File: config.mk
export PLATFORM = asap7
export DESIGN_NAME = branch_pc_unit
export DESIGN_NICKNAME = d
export VERILOG_FILES = /design/src/rtl/branch_pkg.sv /design/src/rtl/branch_cond_eval.sv /design/src/rtl/branch_pc_unit.sv
export SDC_FILE = /design/constraint.sdc
export NUM_CORES = 1
export LEC_CHECK = 0
export BUFFER_PORTS_ARGS = -buffer_cell BUFx3_ASAP7_75t_R
export CAP_MARGIN = 20
export CORE_MARGIN = 1
export CORE_UTILIZATION = 55
export CORNER = TC
export CTS_BUF_LIST = BUFx16f_ASAP7_75t_R
export CTS_CLUSTER_DIAMETER = 20
export CTS_CLUSTER_SIZE = 12
export DETAILED_ROUTE_END_ITERATION = 8
export PLACE_DENSITY = 0.8
export SLEW_MARGIN = 20
export SYNTH_ARGS = -nofsm -noshare
export SYNTH_HDL_FRONTEND = slang
export SYNTH_SLANG_ARGS = --single-unit
File: constraint.sdc
# times in ps, capacitances in fF
create_clock -name clk -period 590 [get_ports clk]
set_clock_uncertainty 20 [all_clocks]
set_input_delay 29.5 -clock clk [delete_from_list [all_inputs] [get_ports clk]]
set_output_delay 29.5 -clock clk [all_outputs]
set_load 2 [all_outputs]
File: src/rtl/branch_pkg.sv
// Shared definitions for the branch/PC stage: branch type codes, FSM state
// encoding and the default sequential PC step.
package branch_pkg;

  localparam logic [2:0] BR_NONE = 3'b000;
  localparam logic [2:0] BR_BEQ  = 3'b001;
  localparam logic [2:0] BR_BNE  = 3'b010;
  localparam logic [2:0] BR_BLT  = 3'b011;
  localparam logic [2:0] BR_BGT  = 3'b100;
  localparam logic [2:0] BR_JMP  = 3'b101;
  localparam logic [2:0] BR_HALT = 3'b110;
  localparam logic [2:0] BR_RSVD = 3'b111;

  typedef enum logic [1:0] {
    ST_IDLE     = 2'b00,
    ST_RUN      = 2'b01,
    ST_REDIRECT = 2'b10,
    ST_HALTED   = 2'b11
  } state_t;

  localparam int unsigned PC_STEP_DEF = 32'd4;

  // Fetch addresses are word aligned; the low two target bits are dropped.
  function automatic logic [31:0] word_align(input logic [31:0] addr);
    return {addr[31:2], 2'b00};
  endfunction

endpackage

File: src/rtl/branch_cond_eval.sv
// Combinational taken/not-taken decision from the branch type and ALU flags.
// HALT is not a taken branch here; the top handles it separately.
module branch_cond_eval
  import branch_pkg::*;
(
  input  logic [2:0] br_type,
  input  logic       zeroFlag,
  input  logic       lessThanFlag,
  input  logic       greaterThanFlag,
  output logic       take
);

  // Each conditional type follows only its own flag; no arbitration between flags.
  always_comb begin
    take = 1'b0;
    case (br_type)
      BR_NONE: take = 1'b0;
      BR_BEQ:  take = zeroFlag;
      BR_BNE:  take = ~zeroFlag;
      BR_BLT:  take = lessThanFlag;
      BR_BGT:  take = greaterThanFlag;
      BR_JMP:  take = 1'b1;
      BR_HALT: take = 1'b0;
      BR_RSVD: take = 1'b0;
      default: take = 1'b0;
    endcase
  end

endmodule

File: src/rtl/branch_pc_unit.sv
// Execute-stage PC and branch resolution: holds the architectural PC, redirects
// fetch on taken branches with a one-cycle flush bubble, and handles halt.
module branch_pc_unit
  import branch_pkg::*;
#(
  parameter logic [31:0] RESET_PC = 32'h0000_0000,
  parameter int unsigned PC_STEP  = PC_STEP_DEF,
  parameter int          CNT_W    = 16
) (
  input  logic             clk,
  input  logic             rst_n,
  input  logic             stall_in,
  input  logic             br_valid,
  input  logic [2:0]       br_type,
  input  logic [31:0]      br_target,
  input  logic             zeroFlag,
  input  logic             lessThanFlag,
  input  logic             greaterThanFlag,
  output logic [31:0]      pc_out,
  output logic             pc_valid,
  output logic             flush_out,
  output logic             br_taken_out,
  output logic             halted,
  output logic             misalign_err,
  output logic [CNT_W-1:0] taken_count
);

  state_t             state;
  state_t             state_nxt;
  logic [31:0]        pc_nxt;
  logic               valid_nxt;
  logic               flush_nxt;
  logic               taken_nxt;
  logic               halted_nxt;
  logic               misalign_nxt;
  logic [CNT_W-1:0]   count_nxt;
  logic               cond_take;
  logic               req_halt;
  logic               req_taken;

  branch_cond_eval u_cond (
    .br_type         (br_type),
    .zeroFlag        (zeroFlag),
    .lessThanFlag    (lessThanFlag),
    .greaterThanFlag (greaterThanFlag),
    .take            (cond_take)
  );

  assign req_halt  = br_valid & (br_type == BR_HALT);
  assign req_taken = br_valid & cond_take;

  // Next-state and next-output computation; every output is registered below.
  always_comb begin
    state_nxt    = state;
    pc_nxt       = pc_out;
    valid_nxt    = 1'b0;
    flush_nxt    = 1'b0;
    taken_nxt    = 1'b0;
    halted_nxt   = halted;
    misalign_nxt = misalign_err;
    count_nxt    = taken_count;
    case (state)
      ST_IDLE: begin
        state_nxt = ST_RUN;
        valid_nxt = 1'b1;
      end
      ST_RUN: begin
        if (req_halt) begin
          state_nxt  = ST_HALTED;
          halted_nxt = 1'b1;
          flush_nxt  = 1'b1;
        end else if (req_taken) begin
          // A resolved branch wins over both the stall and the increment.
          state_nxt    = ST_REDIRECT;
          pc_nxt       = word_align(br_target);
          flush_nxt    = 1'b1;
          taken_nxt    = 1'b1;
          misalign_nxt = misalign_err | (br_target[1:0] != 2'b00);
          if (&taken_count) begin
            count_nxt = taken_count;
          end else begin
            count_nxt = taken_count + {{(CNT_W-1){1'b0}}, 1'b1};
          end
        end else begin
          valid_nxt = 1'b1;
          if (stall_in) begin
            pc_nxt = pc_out;
          end else begin
            pc_nxt = pc_out + 32'(PC_STEP);
          end
        end
      end
      ST_REDIRECT: begin
        // The request seen here belongs to the squashed instruction.
        state_nxt = ST_RUN;
        valid_nxt = 1'b1;
      end
      ST_HALTED: begin
        state_nxt  = ST_HALTED;
        halted_nxt = 1'b1;
      end
      default: begin
        state_nxt = ST_IDLE;
      end
    endcase
  end

  // State and output registers with synchronous active-low reset.
  always_ff @(posedge clk) begin
    if (!rst_n) begin
      state        <= ST_IDLE;
      pc_out       <= RESET_PC;
      pc_valid     <= 1'b0;
      flush_out    <= 1'b0;
      br_taken_out <= 1'b0;
      halted       <= 1'b0;
      misalign_err <= 1'b0;
      taken_count  <= {CNT_W{1'b0}};
    end else begin
      state        <= state_nxt;
      pc_out       <= pc_nxt;
      pc_valid     <= valid_nxt;
      flush_out    <= flush_nxt;
      br_taken_out <= taken_nxt;
      halted       <= halted_nxt;
      misalign_err <= misalign_nxt;
      taken_count  <= count_nxt;
    end
  end

endmodule

File: asap7_excerpts/config.mk
# Some lines of asap7/config.mk
# The design's config.mk overrides what is set with ?=.
export DONT_USE_CELLS          = *x1p*_ASAP7* *xp*_ASAP7*
export DONT_USE_CELLS          += SDF* ICG*
export IO_PLACER_H             ?= M4
export IO_PLACER_V             ?= M5
export MIN_ROUTING_LAYER       ?= M2
export MIN_CLK_ROUTING_LAYER   ?= M4
export MAX_ROUTING_LAYER       ?= M7
File: asap7_excerpts/tech.lef
# Some lines of asap7/lef/asap7_tech_1x_201209.lef
LAYER M2
  TYPE ROUTING ;
  DIRECTION HORIZONTAL ;
  WIDTH 0.018 ;
  PITCH 0.045 0.036 ;
END M2
LAYER M3
  TYPE ROUTING ;
  DIRECTION VERTICAL ;
  PITCH 0.036 ;
  WIDTH 0.018 ;
END M3
LAYER M4
  TYPE ROUTING ;
  DIRECTION HORIZONTAL ;
  PITCH 0.048 ;
  WIDTH 0.024 ;
END M4
LAYER M5
  TYPE ROUTING ;
  DIRECTION VERTICAL ;
  PITCH 0.048 ;
  WIDTH 0.024 ;
END M5
LAYER M6
  TYPE ROUTING ;
  DIRECTION HORIZONTAL ;
  PITCH 0.064 ;
  WIDTH 0.032 ;
END M6
LAYER M7
  TYPE ROUTING ;
  DIRECTION VERTICAL ;
  PITCH 0.064 ;
  WIDTH 0.032 ;
  TYPE ROUTING ;
  DIRECTION VERTICAL ;
END M7
# Some lines of asap7/lef/asap7sc7p5t_28_R_1x_220121a.lef
SITE asap7sc7p5t
  CLASS CORE ;
  SIZE 0.054 BY 0.270 ;
END asap7sc7p5t
File: asap7_excerpts/setRC.tcl
# Some lines of asap7/setRC.tcl
# Resistance in kohm and capacitance in fF, per um of wire. Final timing uses extracted values instead.
set_layer_rc -layer M2 -resistance 4.62311E-02 -capacitance 1.84542E-01
set_layer_rc -layer M3 -resistance 3.63251E-02 -capacitance 1.53955E-01
set_layer_rc -layer M4 -resistance 2.03083E-02 -capacitance 1.89434E-01
set_layer_rc -layer M5 -resistance 1.93005E-02 -capacitance 1.71593E-01
set_layer_rc -layer M6 -resistance 1.18619E-02 -capacitance 1.76146E-01
set_layer_rc -layer M7 -resistance 1.25311E-02 -capacitance 1.47030E-01
set_wire_rc -signal -resistance 3.23151E-02 -capacitance 1.73323E-01
set_wire_rc -clock -resistance 5.13971E-02 -capacitance 1.44549E-01
File: asap7_excerpts/cells.lib
/* Excerpt of the cell library that the flow read, with its values unchanged. It holds, for a
   selection of cell families, the type with the most total area after synthesis of run 1. Some
   cells of the worst setup path after synthesis of run 1 are included. Delay tables are given for
   some arcs of that path, cut to the rows and columns near its slews and loads. Of an arc's
   conditions, only those that set its delay on the path are kept. Units and nominal conditions, the
   same in each file, are given once. Everything else is left out. */
/* asap7/lib/NLDM/asap7sc7p5t_INVBUF_RVT_TT_nldm_220122.lib.gz */
library (asap7sc7p5t_INVBUF_RVT_TT_nldm_211120) {
  delay_model : table_lookup;
  capacitive_load_unit (1,ff);
  leakage_power_unit : "1pW";
  time_unit : "1ps";
  voltage_unit : "1V";
  input_threshold_pct_fall : 50;
  input_threshold_pct_rise : 50;
  nom_temperature : 25;
  nom_voltage : 0.7;
  output_threshold_pct_fall : 50;
  output_threshold_pct_rise : 50;
  slew_lower_threshold_pct_fall : 10;
  slew_lower_threshold_pct_rise : 10;
  slew_upper_threshold_pct_fall : 90;
  slew_upper_threshold_pct_rise : 90;
  operating_conditions (PVT_0P7V_25C) {
    process : 1;
    temperature : 25;
    voltage : 0.7;
  }
  lu_table_template (delay_template_7x7_x1) {
    variable_1 : input_net_transition;
    variable_2 : total_output_net_capacitance;
  }
  cell (BUFx6f_ASAP7_75t_R) {
    area : 0.1458;
    pin (Y) {
      direction : output;
      function : "A";
      max_capacitance : 184.32;
      timing () {
        related_pin : "A";
        timing_sense : positive_unate;
        timing_type : combinational;
        cell_fall (delay_template_7x7_x1) {
          index_1 ("10, 20, 40");
          index_2 ("2.88, 5.76");
          values ( \
            "17.6858, 19.9362", \
            "21.2604, 23.4789", \
            "27.2737, 29.6023" \
          );
        }
      }
    }
    pin (A) {
      direction : input;
      capacitance : 1.20287;
      rise_capacitance : 1.20169;
      fall_capacitance : 1.20287;
    }
  }
  cell (INVx1_ASAP7_75t_R) {
    area : 0.04374;
    leakage_power () {
      value : 51.1588;
    }
    pin (Y) {
      direction : output;
      function : "!A";
      max_capacitance : 46.08;
    }
    pin (A) {
      direction : input;
      capacitance : 0.619928;
      rise_capacitance : 0.619928;
      fall_capacitance : 0.619647;
    }
  }
}
/* asap7/lib/NLDM/asap7sc7p5t_OA_RVT_TT_nldm_211120.lib.gz */
library (asap7sc7p5t_OA_RVT_TT_nldm_211120) {
  lu_table_template (delay_template_7x7_x1) {
    variable_1 : input_net_transition;
    variable_2 : total_output_net_capacitance;
  }
  cell (OA211x2_ASAP7_75t_R) {
    area : 0.11664;
    leakage_power () {
      value : 158.446;
    }
    pin (Y) {
      direction : output;
      function : "(A1 * B * C) + (A2 * B * C)";
      max_capacitance : 92.16;
      timing () {
        related_pin : "A2";
        timing_sense : positive_unate;
        timing_type : combinational;
        cell_fall (delay_template_7x7_x1) {
          index_1 ("5, 10, 20");
          index_2 ("1.44, 2.88, 5.76");
          values ( \
            "31.5578, 35.5282, 41.8861", \
            "32.887, 36.8456, 43.1907", \
            "35.7935, 39.7477, 46.1009" \
          );
        }
      }
    }
    pin (A1) {
      direction : input;
      capacitance : 0.488092;
      rise_capacitance : 0.483123;
      fall_capacitance : 0.488092;
    }
    pin (A2) {
      direction : input;
      capacitance : 0.516908;
      rise_capacitance : 0.516651;
      fall_capacitance : 0.516908;
    }
    pin (B) {
      direction : input;
      capacitance : 0.393812;
      rise_capacitance : 0.393812;
      fall_capacitance : 0.387549;
    }
    pin (C) {
      direction : input;
      capacitance : 0.404454;
      rise_capacitance : 0.404454;
      fall_capacitance : 0.395856;
    }
  }
  cell (OA22x2_ASAP7_75t_R) {
    area : 0.1458;
    pin (Y) {
      direction : output;
      function : "(A1 * B1) + (A1 * B2) + (A2 * B1) + (A2 * B2)";
      max_capacitance : 92.16;
      timing () {
        related_pin : "B2";
        timing_sense : positive_unate;
        timing_type : combinational;
        when : "(A1 * !A2 * !B1)";
        cell_fall (delay_template_7x7_x1) {
          index_1 ("20, 40");
          index_2 ("1.44, 2.88");
          values ( \
            "30.7048, 34.3799", \
            "37.0852, 40.7618" \
          );
        }
      }
    }
    pin (A1) {
      direction : input;
      capacitance : 0.547235;
      rise_capacitance : 0.540577;
      fall_capacitance : 0.547235;
    }
    pin (A2) {
      direction : input;
      capacitance : 0.585863;
      rise_capacitance : 0.585863;
      fall_capacitance : 0.585277;
    }
    pin (B1) {
      direction : input;
      capacitance : 0.500152;
      rise_capacitance : 0.500072;
      fall_capacitance : 0.500152;
    }
    pin (B2) {
      direction : input;
      capacitance : 0.554659;
      rise_capacitance : 0.554659;
      fall_capacitance : 0.547861;
    }
  }
}
/* asap7/lib/NLDM/asap7sc7p5t_SEQ_RVT_TT_nldm_220123.lib */
library (asap7sc7p5t_SEQ_RVT_TT_nldm_220123) {
  lu_table_template (delay_template_7x7) {
    variable_1 : input_net_transition;
    variable_2 : total_output_net_capacitance;
  }
  cell (DFFHQNx1_ASAP7_75t_R) {
    area : 0.2916;
    leakage_power () {
      value : 229.737;
    }
    pin (QN) {
      direction : output;
      function : "IQN";
      max_capacitance : 46.08;
      timing () {
        related_pin : "CLK";
        timing_sense : non_unate;
        timing_type : rising_edge;
        cell_fall (delay_template_7x7) {
          index_1 ("5, 10");
          index_2 ("1.44, 2.88, 5.76");
          values ( \
            "50.6291, 58.9449, 71.3712", \
            "52.3665, 60.6831, 73.1098" \
          );
        }
      }
    }
    pin (CLK) {
      direction : input;
      capacitance : 0.474736;
      rise_capacitance : 0.474467;
      fall_capacitance : 0.474736;
    }
    pin (D) {
      direction : input;
      capacitance : 0.558822;
      rise_capacitance : 0.558822;
      fall_capacitance : 0.555706;
    }
    ff (IQN,IQNN) {
      clocked_on : "CLK";
      next_state : "!D";
    }
  }
}
/* asap7/lib/NLDM/asap7sc7p5t_SIMPLE_RVT_TT_nldm_211120.lib.gz */
library (asap7sc7p5t_SIMPLE_RVT_TT_nldm_211120) {
  lu_table_template (delay_template_7x7_x1) {
    variable_1 : input_net_transition;
    variable_2 : total_output_net_capacitance;
  }
  cell (OR4x1_ASAP7_75t_R) {
    area : 0.10206;
    pin (Y) {
      direction : output;
      function : "(A) + (B) + (C) + (D)";
      max_capacitance : 46.08;
      timing () {
        related_pin : "B";
        timing_sense : positive_unate;
        timing_type : combinational;
        cell_fall (delay_template_7x7_x1) {
          index_1 ("5, 10, 20, 40");
          index_2 ("0.72, 1.44, 2.88");
          values ( \
            "34.338, 38.4063, 45.0185", \
            "35.3552, 39.434, 46.0291", \
            "37.5363, 41.6042, 48.1986", \
            "42.1769, 46.2311, 52.866" \
          );
        }
      }
    }
    pin (A) {
      direction : input;
      capacitance : 0.596175;
      rise_capacitance : 0.596175;
      fall_capacitance : 0.592498;
    }
    pin (B) {
      direction : input;
      capacitance : 0.551855;
      rise_capacitance : 0.541074;
      fall_capacitance : 0.551855;
    }
    pin (C) {
      direction : input;
      capacitance : 0.547777;
      rise_capacitance : 0.537029;
      fall_capacitance : 0.547777;
    }
    pin (D) {
      direction : input;
      capacitance : 0.567232;
      rise_capacitance : 0.554792;
      fall_capacitance : 0.567232;
    }
  }
}
# Cells and area after synthesis of run 1, for the excerpt's cell types

Cells by type:

| library cell     | count | total area (um2) |
|---|---|---|
| DFFHQNx1         | 53    | 15.455 |
| OA211x2          | 34    | 3.966 |
| INVx1            | 66    | 2.887 |
| OR4x1            | 15    | 1.531 |
| BUFx6f           | 2     | 0.292 |
| OA22x2           | 1     | 0.146 |
| other types (29) | 236   | 24.903 |
| total            | 407   | 49.178 |

# Slew, load and delay along the worst setup path after synthesis of run 1

OpenSTA, ideal clock, no wires.

Path type: reg2reg
Clock arrival at the launching flip-flop: 0.0 ps

Arc by arc:

| library cell | arc     | edges      | slew at the input (ps) | load capacitance (fF) | arc delay (ps) |
|---|---|---|---|---|---|
| DFFHQNx1     | CLK->QN | rise->fall | 0.0                    | 3.41                  | 59.5 |
| OR5x1        | C->Y    | fall->fall | 38.3                   | 1.75                  | 55.8 |
| BUFx6f       | A->Y    | fall->fall | 23.9                   | 5.44                  | 24.4 |
| OR4x1        | B->Y    | fall->fall | 11.2                   | 1.20                  | 38.4 |
| BUFx6f       | A->Y    | fall->fall | 17.5                   | 5.49                  | 22.4 |
| OR3x1        | C->Y    | fall->fall | 11.0                   | 2.09                  | 35.6 |
| OA22x2       | B2->Y   | fall->fall | 21.7                   | 0.52                  | 28.9 |
| OA211x2      | A2->Y   | fall->fall | 9.0                    | 0.56                  | 30.2 |

Arrival: 295.2 ps
Required time: 563.2 ps
Setup slack: 268.1 ps

==> results of run 1 <==
## cell type report
| type | count | area (sq um) |
|---|---|---|
| multi-input cells | 258 | 28.5 |
| fillers | 486 | 27.3 |
| clock buffers | 5 | 1.60 |
| flip-flops and latches | 53 | 15.5 |
| inverters | 66 | 2.89 |
| tie cells | 2 | 0.0875 |
| clock inverters | 3 | 0.175 |
| well taps | 68 | 1.98 |
| repair buffers | 95 | 8.28 |
## sequential cells by signal (all words and copies together) (netlist names)
register / count
state: 2
misalign_err: 1
flush_out: 1
taken_count: 16
pc_out: 30
halted: 1
br_taken_out: 1
pc_valid: 1
## worst paths after layout
| path | end | cells after the start | start |
|---|---|---|---|
| setup / recovery | pc_out[20] | 5 | pc_out[3] |
| hold / removal | pc_out[18] | 3 | br_target[18] |
| setup reg to reg | pc_out[20] | 5 | pc_out[3] |
| hold reg to reg | taken_count[15] | 1 | taken_count[15] |
## placed cells by master (no fill, tap or decap), drive strengths merged, types with 9 or more instances in the layout
cell type / n
NOR2: 9
OR3: 29
AOI21: 10
BUF: 100
AO32: 9
AND3: 9
AND2: 9
AOI211: 9
OR2: 15
OR4: 16
NAND2: 12
OA21: 17
OAI21: 18
AO21: 29
DFFHQN: 53
OA211: 34
INV: 69
## worst register-to-register path, stage delays in order (launching register included)
cell      delay [ps]
DFFHQNx1          65
OR5x1             80
OR4x1             85
OA211x2           49
OR4x1             37
OA211x2           36
## per-stage QoR
step / power (uW) / hold WS (ps) / instance area, sq um
finish: 261 / 0.579 / 59.0
global route: 267 / 0.776 / 59.0
CTS: 261 / 0.303 / 59.0
detailed placement: 163 / 38.8 / 57.0
global placement: 163 / 38.0 / 57.0
floorplan: 150 / 23.4 / 49.2
## logic make-up (layout without fill, tap and decap cells)
family / Yosys count / in the layout
AO/OA/AOI/OAI: 145 / 145
XOR/XNOR: 1 / 1
buffers and inverters: 95 / 169
flip-flops: 53 / 53
other: 1 / 2
AND/OR/NAND/NOR: 112 / 112
## power by group
part | internal [uW] | switching, uW
clock network | 60.1 | 40.3
logic | 21.1 | 22.9
registers | 112 | 4.17
## metal layers
metal | vias to the layer above | part of all wire (%)
M1 | 1600 | -
M2 | 2125 | 37
M3 | 300 | 46
M4 | 53 | 12
M5 | 0 | 4.5
M6 | 0 | 0
M7 | - | 0
==> flow_summary.json, run 1 <==
{
  "required_ps": 606,
  "grt_pass1_wl_um": 1720,
  "io_pins": 95,
  "cp_cell_sequence": "OR5x1 > OR4x1 > OA211x2 > OR4x1 > OA211x2",
  "numCtsBuffers": 5,
  "synth_area_leaders": "DFFHQNx1 (31%), OA211x2 (8.1%), INVx1 (5.9%), AO21x1 (5.2%), OR3x1 (5.2%)",
  "slowest_delay_ps": 83,
  "yosysMostFrequentCell": "INVx1",
  "via_per_inst": 7.41,
  "hold_violations": 0,
  "wl_um": 1070,
  "worst_pin_slew_ps": 185,
  "drtPass1Iterations": 4,
  "critPathSlowestCell": "OR4x1",
  "yosys.area.top_type": "DFFHQNx1",
  "drc_errors": 0,
  "dp_cells": 540,
  "grt_pass1_vias": 3774,
  "wire_per_inst_um": 1.94,
  "grt_setup_unrepaired": "false",
  "synth_warnings": 1,
  "async_flop_share_pct": 0,
  "place_congestion": 0.554,
  "synth_adder_area_share_pct": 0,
  "synth_compound_gate_area_share_pct": 36.0,
  "synth_comb_area_leader": "compound AO/OA/AOI/OAI gates",
  "die-area_sq_um": 131,
  "synth-seq-cells": 53,
  "dp_hpwl_um": 795,
  "cts.root.buffer_cell": "BUFx16f",
  "finalSetupViolations": 0,
  "power_density_nw_per_um2": 4430,
  "syn_avg_cell_area_sq_um": 0.121,
  "drt_iter0_markers": 126,
  "use_m2_pct": 22.8,
  "cts_sinks": 53,
  "dpl_worst_slack_ps": 213,
  "area_growth_pct": 19.9,
  "crit_buf_inv": 0,
  "status": "completed",
  "grt_busiest_layer": "M2",
  "clk_pin_slew_ps": 13,
  "postCtsHoldBufs": 2,
  "p_leak_uw": 0.0574,
  "synth-xor-area-share_pct": 0.326,
  "syn_area_sq_um": 49.2,
  "setup_ws_ps": 212,
  "worstPathMaxFanout": 12,
  "clk_path_buf_depth": 2,
  "cp-start-kind": "flop",
  "grt-ovfl-total": 0,
  "critPathTopFamily": "simple AND/OR/NAND/NOR gates",
  "synthSimpleGateAreaFrac_pct": 21.6,
  "final_core_util_pct": 68.4,
  "cts_resized": 0,
  "wl_m4_um": 129,
  "wl_m3_um": 490,
  "min_path_type": "input port to flop",
  "ys_seq_area_share_pct": 31.4,
  "grt_max_degree": 43,
  "num-nets-final": 523,
  "std_cell_rows": 34,
  "grt_util_m3_pct": 18.6,
  "final_max_slew_viol_count": 0,
  "numPortBuffers": 92,
  "layout-drive-gt1-share_pct": 38.6,
  "period_share_pct": 64.0,
  "synth_commonest_cells": "INVx1 (66), DFFHQNx1 (53), OA211x2 (34), AO21x1 (29), OR3x1 (29)",
  "track_usage_pct": 9.75,
  "drv_cap": 0,
  "postCtsSetupRepairBufs": 0,
  "synth_top_area_share_pct": 31.4,
  "synth_cell_types": 35,
  "die_h_um": 11.5,
  "diodes": 0,
  "synthCells": 407,
  "max-vdd-ir-drop_uv": 1940,
  "grt_util_m4_pct": 3.16,
  "worstSetupEndpointType": "flop",
  "period_needed_ps": 378,
  "htreeDepth": 2,
  "fin_tns_setup_ps": 0,
  "clock_latency_ps": 42,
  "ant_nets": 0,
  "vias": 4078,
  "core_area_sq_um": 86.3,
  "cp.arrival_ps": 393,
  "wl_m2_um": 399,
  "relSlewSlack_pct": 42.1,
  "die_w_um": 11.5,
  "cts_tree": "built",
  "layoutNonFillerInstCount": 550,
  "crit_type": "flop to flop",
  "rrSetupSlack_ps": 212,
  "initial_utilization_pct": 57.0,
  "ys.flop_type": "DFFHQNx1",
  "max_freq_mhz": 2650
}
(Power assumes the default switching activity.)
==> run 2, diff against run 1 <==
Settings changed: CORE_UTILIZATION 55 to 49, PLACE_DENSITY 0.8 to 0.75.
Clock period 590 ps to 310 ps, I/O delays scaled along.
==> run 2 against run 1 <==
Effect of this change:
- the run now ends with hold timing, setup timing unresolved
- non-clock buffer count is 53 higher
- count of clock-buffer cells in the layout is the same
- total power rose by 94%
- sequential share of layout area down 1.9 points
- worst setup slack worse by 210 ps
- cell count up 10%
- largest power group unchanged
==> flow_summary.json, run 2 (synthesized netlist as in run 1, its figures left out) <==
{
  "layout-drive-gt1-share_pct": 44.3,
  "drt_iter0_markers": 79,
  "wire_per_inst_um": 1.91,
  "drv_cap": 0,
  "cts_tree": "built",
  "r2r-start": "pc_out[5]",
  "via_per_inst": 7.17,
  "numPortBuffers": 92,
  "place_congestion": 0.531,
  "grt-ovfl-total": 0,
  "power_density_nw_per_um2": 7940,
  "r2r_cells": 6,
  "crit_type": "flop to flop",
  "cp-start-kind": "flop",
  "wl_m4_um": 121,
  "drc_errors": 0,
  "grt_pass1_wl_um": 1900,
  "hold_start": "br_target[10]",
  "holdWs_ps": -0.282,
  "status": "finished, violations left",
  "clk_pin_slew_ps": 14,
  "violations": "hold timing, setup timing",
  "core_area_sq_um": 97.1,
  "diodes": 0,
  "numCtsBuffers": 5,
  "htreeDepth": 2,
  "final_core_util_pct": 65.6,
  "grt_max_degree": 43,
  "clk_path_buf_depth": 2,
  "cts.root.buffer_cell": "BUFx16f",
  "setup_ws_ps": -1.65,
  "min_path_type": "input port to flop",
  "rrSetupSlack_ps": -2,
  "whs_path_depth": 4,
  "cp.arrival_ps": 327,
  "final_max_slew_viol_count": 0,
  "fin_tns_setup_ps": -3.54,
  "finalSetupViolations": 3,
  "period_share_pct": 101,
  "relSlewSlack_pct": 69.1,
  "dp_hpwl_um": 876,
  "initial_utilization_pct": 50.6,
  "track_usage_pct": 9.79,
  "num-nets-final": 576,
  "clock_latency_ps": 42,
  "r2r_end": "pc_out[25]",
  "cp_cell_sequence": "OR5x1 > OR4x1 > BUFx6f > OR4x1 > OA21x2 > OA221x2",
  "worstPathMaxFanout": 6,
  "area_growth_pct": 29.5,
  "worstSetupEndpointType": "flop",
  "cp_common_cell": "OR4x1",
  "period_needed_ps": 312,
  "cts_sinks": 53,
  "largest_reg_flops": 30,
  "worst_pin_slew_ps": 98.7,
  "die_w_um": 12.0,
  "max_freq_mhz": 3210,
  "die-area_sq_um": 144,
  "largest_register": "pc_out",
  "io_pins": 95,
  "cts_resized": 0,
  "slowest_delay_ps": 60,
  "max-vdd-ir-drop_uv": 4140,
  "std_cell_rows": 36,
  "die_h_um": 12.0,
  "drtPass1Iterations": 4,
  "critPathSlowestCell": "OR5x1",
  "wl_m3_um": 558,
  "grt_pass1_vias": 4143,
  "required_ps": 326,
  "p_leak_uw": 0.0658,
  "grt_setup_unrepaired": "true",
  "dr.max_layer_used": "M5",
  "hold_violations": 1,
  "min_to": "pc_out[10]",
  "ant_nets": 0,
  "wl_um": 1160,
  "final_common_cell": "BUFx3",
  "wl_m2_um": 437,
  "reg.largest.list": "pc_out (30), taken_count (16), state (2)",
  "vias": 4355,
  "final_cell_mix": "BUFx3 (127), INVx1 (69), DFFHQNx1 (53)"
}
==> run 2: cell count changes in the layout (fill, tap and decap cells not counted) <==
| cell | change |
|---|---|
| BUFx3 | +34 |
| BUFx2 | +15 |
| BUFx6f | +4 |
| INVx1 | +2 |
| INVx2 | -1 |
| INVx3 | -1 |
==> run 2: worst max-delay path: cells and delay by family (launching register included) <==
kind	cells	cell delay (ps)
buffers and inverters	1	24
AO/OA/AOI/OAI	2	58
AND/OR/NAND/NOR	3	150
flip-flops	1	52
==> run 2: cell type report <==
class,instances,area (sq um)
multi-input cells,258,28.5
flip-flops and latches,53,15.5
fillers,567,33.4
well taps,72,2.10
inverters,66,2.89
tie cells,2,0.0875
clock inverters,3,0.131
clock buffers,5,1.60
repair buffers,148,12.9
==> run 2: per-stage QoR <==
stage	area [sq um]	setup slack (ps)	total power (uW)	cells
after floorplan	49.3	-6.46	285	408
after global placement	60.4	1.84	319	579
after detailed placement	60.4	-0.865	320	579
after CTS	63.6	0.453	507	606
after global routing	63.7	-7.25	516	607
final	63.7	-1.65	506	607
==> run 2: how the worst max path moves through the flow <==
| stage | from | end | slack, ps | depth (start not counted) |
|---|---|---|---|---|
| floorplan | pc_out[2] | pc_out[16] | -6 | 7 |
| global placement | pc_out[5] | pc_out[20] | 2 | 6 |
| detailed placement | pc_out[5] | pc_out[20] | -0.9 | 6 |
| CTS | pc_out[3] | pc_out[25] | 0.5 | 6 |
| global route | pc_out[5] | pc_out[20] | -7 | 6 |
| finish | pc_out[5] | pc_out[25] | -2 | 6 |
==> run 2: repair_timing <==
| item | in CTS | in global routing |
|---|---|---|
| setup endpoints to repair | 1 | 9 |
| pin swaps | 4 | 3 |
| endpoints found under the hold margin | 14 | 0 |
| hold buffers | 16 | 0 |
| cloned | 1 | 0 |
| setup buffers | 2 | 1 |
==> run 2: power breakdown <==
| group | switching (uW) | internal, uW | leakage (uW) |
|---|---|---|---|
| Clock | 73.9 | 113 | 0.00263 |
| Sequential | 5.46 | 214 | 0.0117 |
| Combinational | 49.3 | 49.5 | 0.0515 |
| Total | 129 | 377 | 0.0658 |
==> run 2: routing by layer <==
metal	GRT usage [%]	up-vias
M7	0	-
M6	0	0
M5	2.97	0
M4	2.74	56
M3	19.6	291
M2	22.4	2302
M1	-	1706
==> run 3, diff against run 2 <==
Settings changed: ABC_AREA set to 1, CORE_UTILIZATION 49 to 51, PLACE_DENSITY 0.75 to 0.76, TNS_END_PERCENT set to 5.
==> run 3 against run 2 <==
Effect of this change:
- the run now ends clean
- count of clock-buffer cells in the layout up 1
- via count up 0.39%
- clock power up 18%
==> flow_summary.json, run 3 <==
{
  "grt_pass1_wl_um": 1910,
  "cts_tree": "built",
  "largest_reg_flops": 30,
  "ys.flop_type": "DFFHQNx1",
  "period_share_pct": 94.8,
  "synth-seq-cells": 53,
  "layoutNonFillerInstCount": 706,
  "hold_violations": 0,
  "wl_m4_um": 111,
  "clock_latency_ps": 43,
  "worstPathMaxFanout": 12,
  "synth_cell_types": 28,
  "syn_avg_cell_area_sq_um": 0.112,
  "status": "completed",
  "dp_cells": 671,
  "grt_pass1_vias": 4375,
  "numPortBuffers": 92,
  "clk_path_buf_depth": 2,
  "dp_hpwl_um": 910,
  "io_pins": 95,
  "track_usage_pct": 9.30,
  "wl_um": 1160,
  "grt_max_degree": 31,
  "die_h_um": 12.5,
  "largest_register": "pc_out",
  "numCtsBuffers": 5,
  "nFillCells": 625,
  "diodes": 0,
  "ys_seq_area_share_pct": 27.4,
  "synthCells": 503,
  "synth_top_area_share_pct": 27.4,
  "core_area_sq_um": 107,
  "final_common_cell": "BUFx3",
  "syn_area_sq_um": 56.4,
  "drc_errors": 0,
  "die_w_um": 12.5,
  "cts_resized": 0,
  "final_cell_mix": "BUFx3 (106), NOR2x1 (93), NAND2x1 (68)",
  "async_flop_share_pct": 0,
  "p_leak_uw": 0.0668,
  "yosys.area.top_type": "DFFHQNx1",
  "initial_utilization_pct": 52.5,
  "reg.largest.list": "pc_out (30), taken_count (16), state (2)",
  "holdWs_ps": 1.94,
  "area_growth_pct": 25.9,
  "worstSetupEndpointType": "flop",
  "crit_type": "flop to flop",
  "relSlewSlack_pct": 52.6,
  "std_cell_rows": 38,
  "htreeDepth": 2,
  "drt_iter0_markers": 33,
  "layout-drive-gt1-share_pct": 36.5,
  "power_density_nw_per_um2": 8040,
  "max_freq_mhz": 3400,
  "synth_warnings": 1,
  "cts.root.buffer_cell": "BUFx16f",
  "final_max_slew_viol_count": 0,
  "synth_area_leaders": "DFFHQNx1 (27%), NOR2x1 (14%), NAND2x1 (11%), AOI21x1 (6.4%), OAI21x1 (6.4%)",
  "max-vdd-ir-drop_uv": 3930,
  "yosysMostFrequentCell": "NOR2x1",
  "finalSetupViolations": 0,
  "required_ps": 322,
  "min_path_type": "input port to flop",
  "wl_m3_um": 574,
  "synth_commonest_cells": "NOR2x1 (93), NAND2x1 (68), INVx1 (64), DFFHQNx1 (53), OA21x2 (35)",
  "period_needed_ps": 294,
  "place_congestion": 0.542,
  "ant_nets": 0,
  "fin_tns_setup_ps": 0,
  "clk_pin_slew_ps": 13,
  "cp-start-kind": "flop",
  "grt_setup_unrepaired": "false",
  "power.total_uw": 571,
  "cp.arrival_ps": 306,
  "cts_sinks": 53,
  "via_per_inst": 6.19,
  "wire_per_inst_um": 1.64,
  "postCtsSetupRepairBufs": 0,
  "worst_pin_slew_ps": 152,
  "num-nets-final": 671,
  "die-area_sq_um": 157,
  "drtPass1Iterations": 3,
  "drv_cap": 0,
  "grt-ovfl-total": 0,
  "wl_m2_um": 415,
  "vias": 4372
}
==> run 3: where the power goes <==
part / internal [uW] / switching (uW) / total [uW] / leakage [uW]
combinational: 60.5 / 63.8 / 124 / 0.0518
clock: 137 / 83.2 / 220 / 0.00327
sequential: 217 / 9.32 / 226 / 0.0117
total: 414 / 156 / 571 / 0.0668
==> run 3: stage by stage <==
stage	cell area (sq um)	worst slack, ps	util (%)
global placement	66.9	18.3	62.3
finish	71.0	16.2	66.0
floorplan	56.4	13.1	-
detailed placement	66.9	12.2	62.3
CTS	71.0	16.8	66.0
global route	71.0	5.24	66.0
==> run 3: repair_timing <==
action / CTS / global route
endpoints found under the setup margin: 0 / 0
endpoints found under the hold margin: 23 / 0
hold buffers: 27 / 0
==> run 3: cells by family (layout without fill, tap and decap cells) <==
group                  Yosys count  in the layout  share of synthesized area [%]
AO/OA/AOI/OAI                  129            129                           24.6
flip-flops                      53             53                           27.4
buffers and inverters           89            215                           8.43
other                            1              2                         0.0776
AND/OR/NAND/NOR                220            220                           36.3
XOR/XNOR                        11             11                           3.15
==> run 3: worst paths after layout <==
path                  start              to  slack (ps)  cells after the start
min           br_target[19]      pc_out[19]           2                      4
max          taken_count[0]  taken_count[5]          16                      8
min reg2reg        state[1]       flush_out          40                      1
max reg2reg  taken_count[0]  taken_count[5]          16                      8
==> run 3: layout make-up <==
class | count | area (sq um) | share of cell area [%]
Clock buffer | 6 | 1.92 | 2.71
Clock inverter | 2 | 0.175 | 0.246
Inverter | 70 | 3.18 | 4.48
Multi-Input combinational cell | 360 | 36.1 | 50.9
Sequential cell | 53 | 15.5 | 21.8
Tap cell | 76 | 2.22 | 3.12
Tie cell | 2 | 0.0875 | 0.123
Timing Repair Buffer | 137 | 11.8 | 16.7
==> run 3: worst max-delay path, cell delays in order (launching register included) <==
cell and delay [ps]:
DFFHQNx1 56, NOR2x1 24, NAND2x2 27, NOR3x2 23, NAND2x2 24, NOR2x2 22, NOR2x2 33, AND2x2 30
OA21x2 20
==> run 3: layer usage <==
metal	share of wire (%)	vias up	global-route usage, %
M7	0	-	0
M6	0	0	0
M5	4.9	0	3.10
M4	9.6	59	3.02
M3	50	221	19.5
M2	36	2265	19.6
M1	-	1827	-
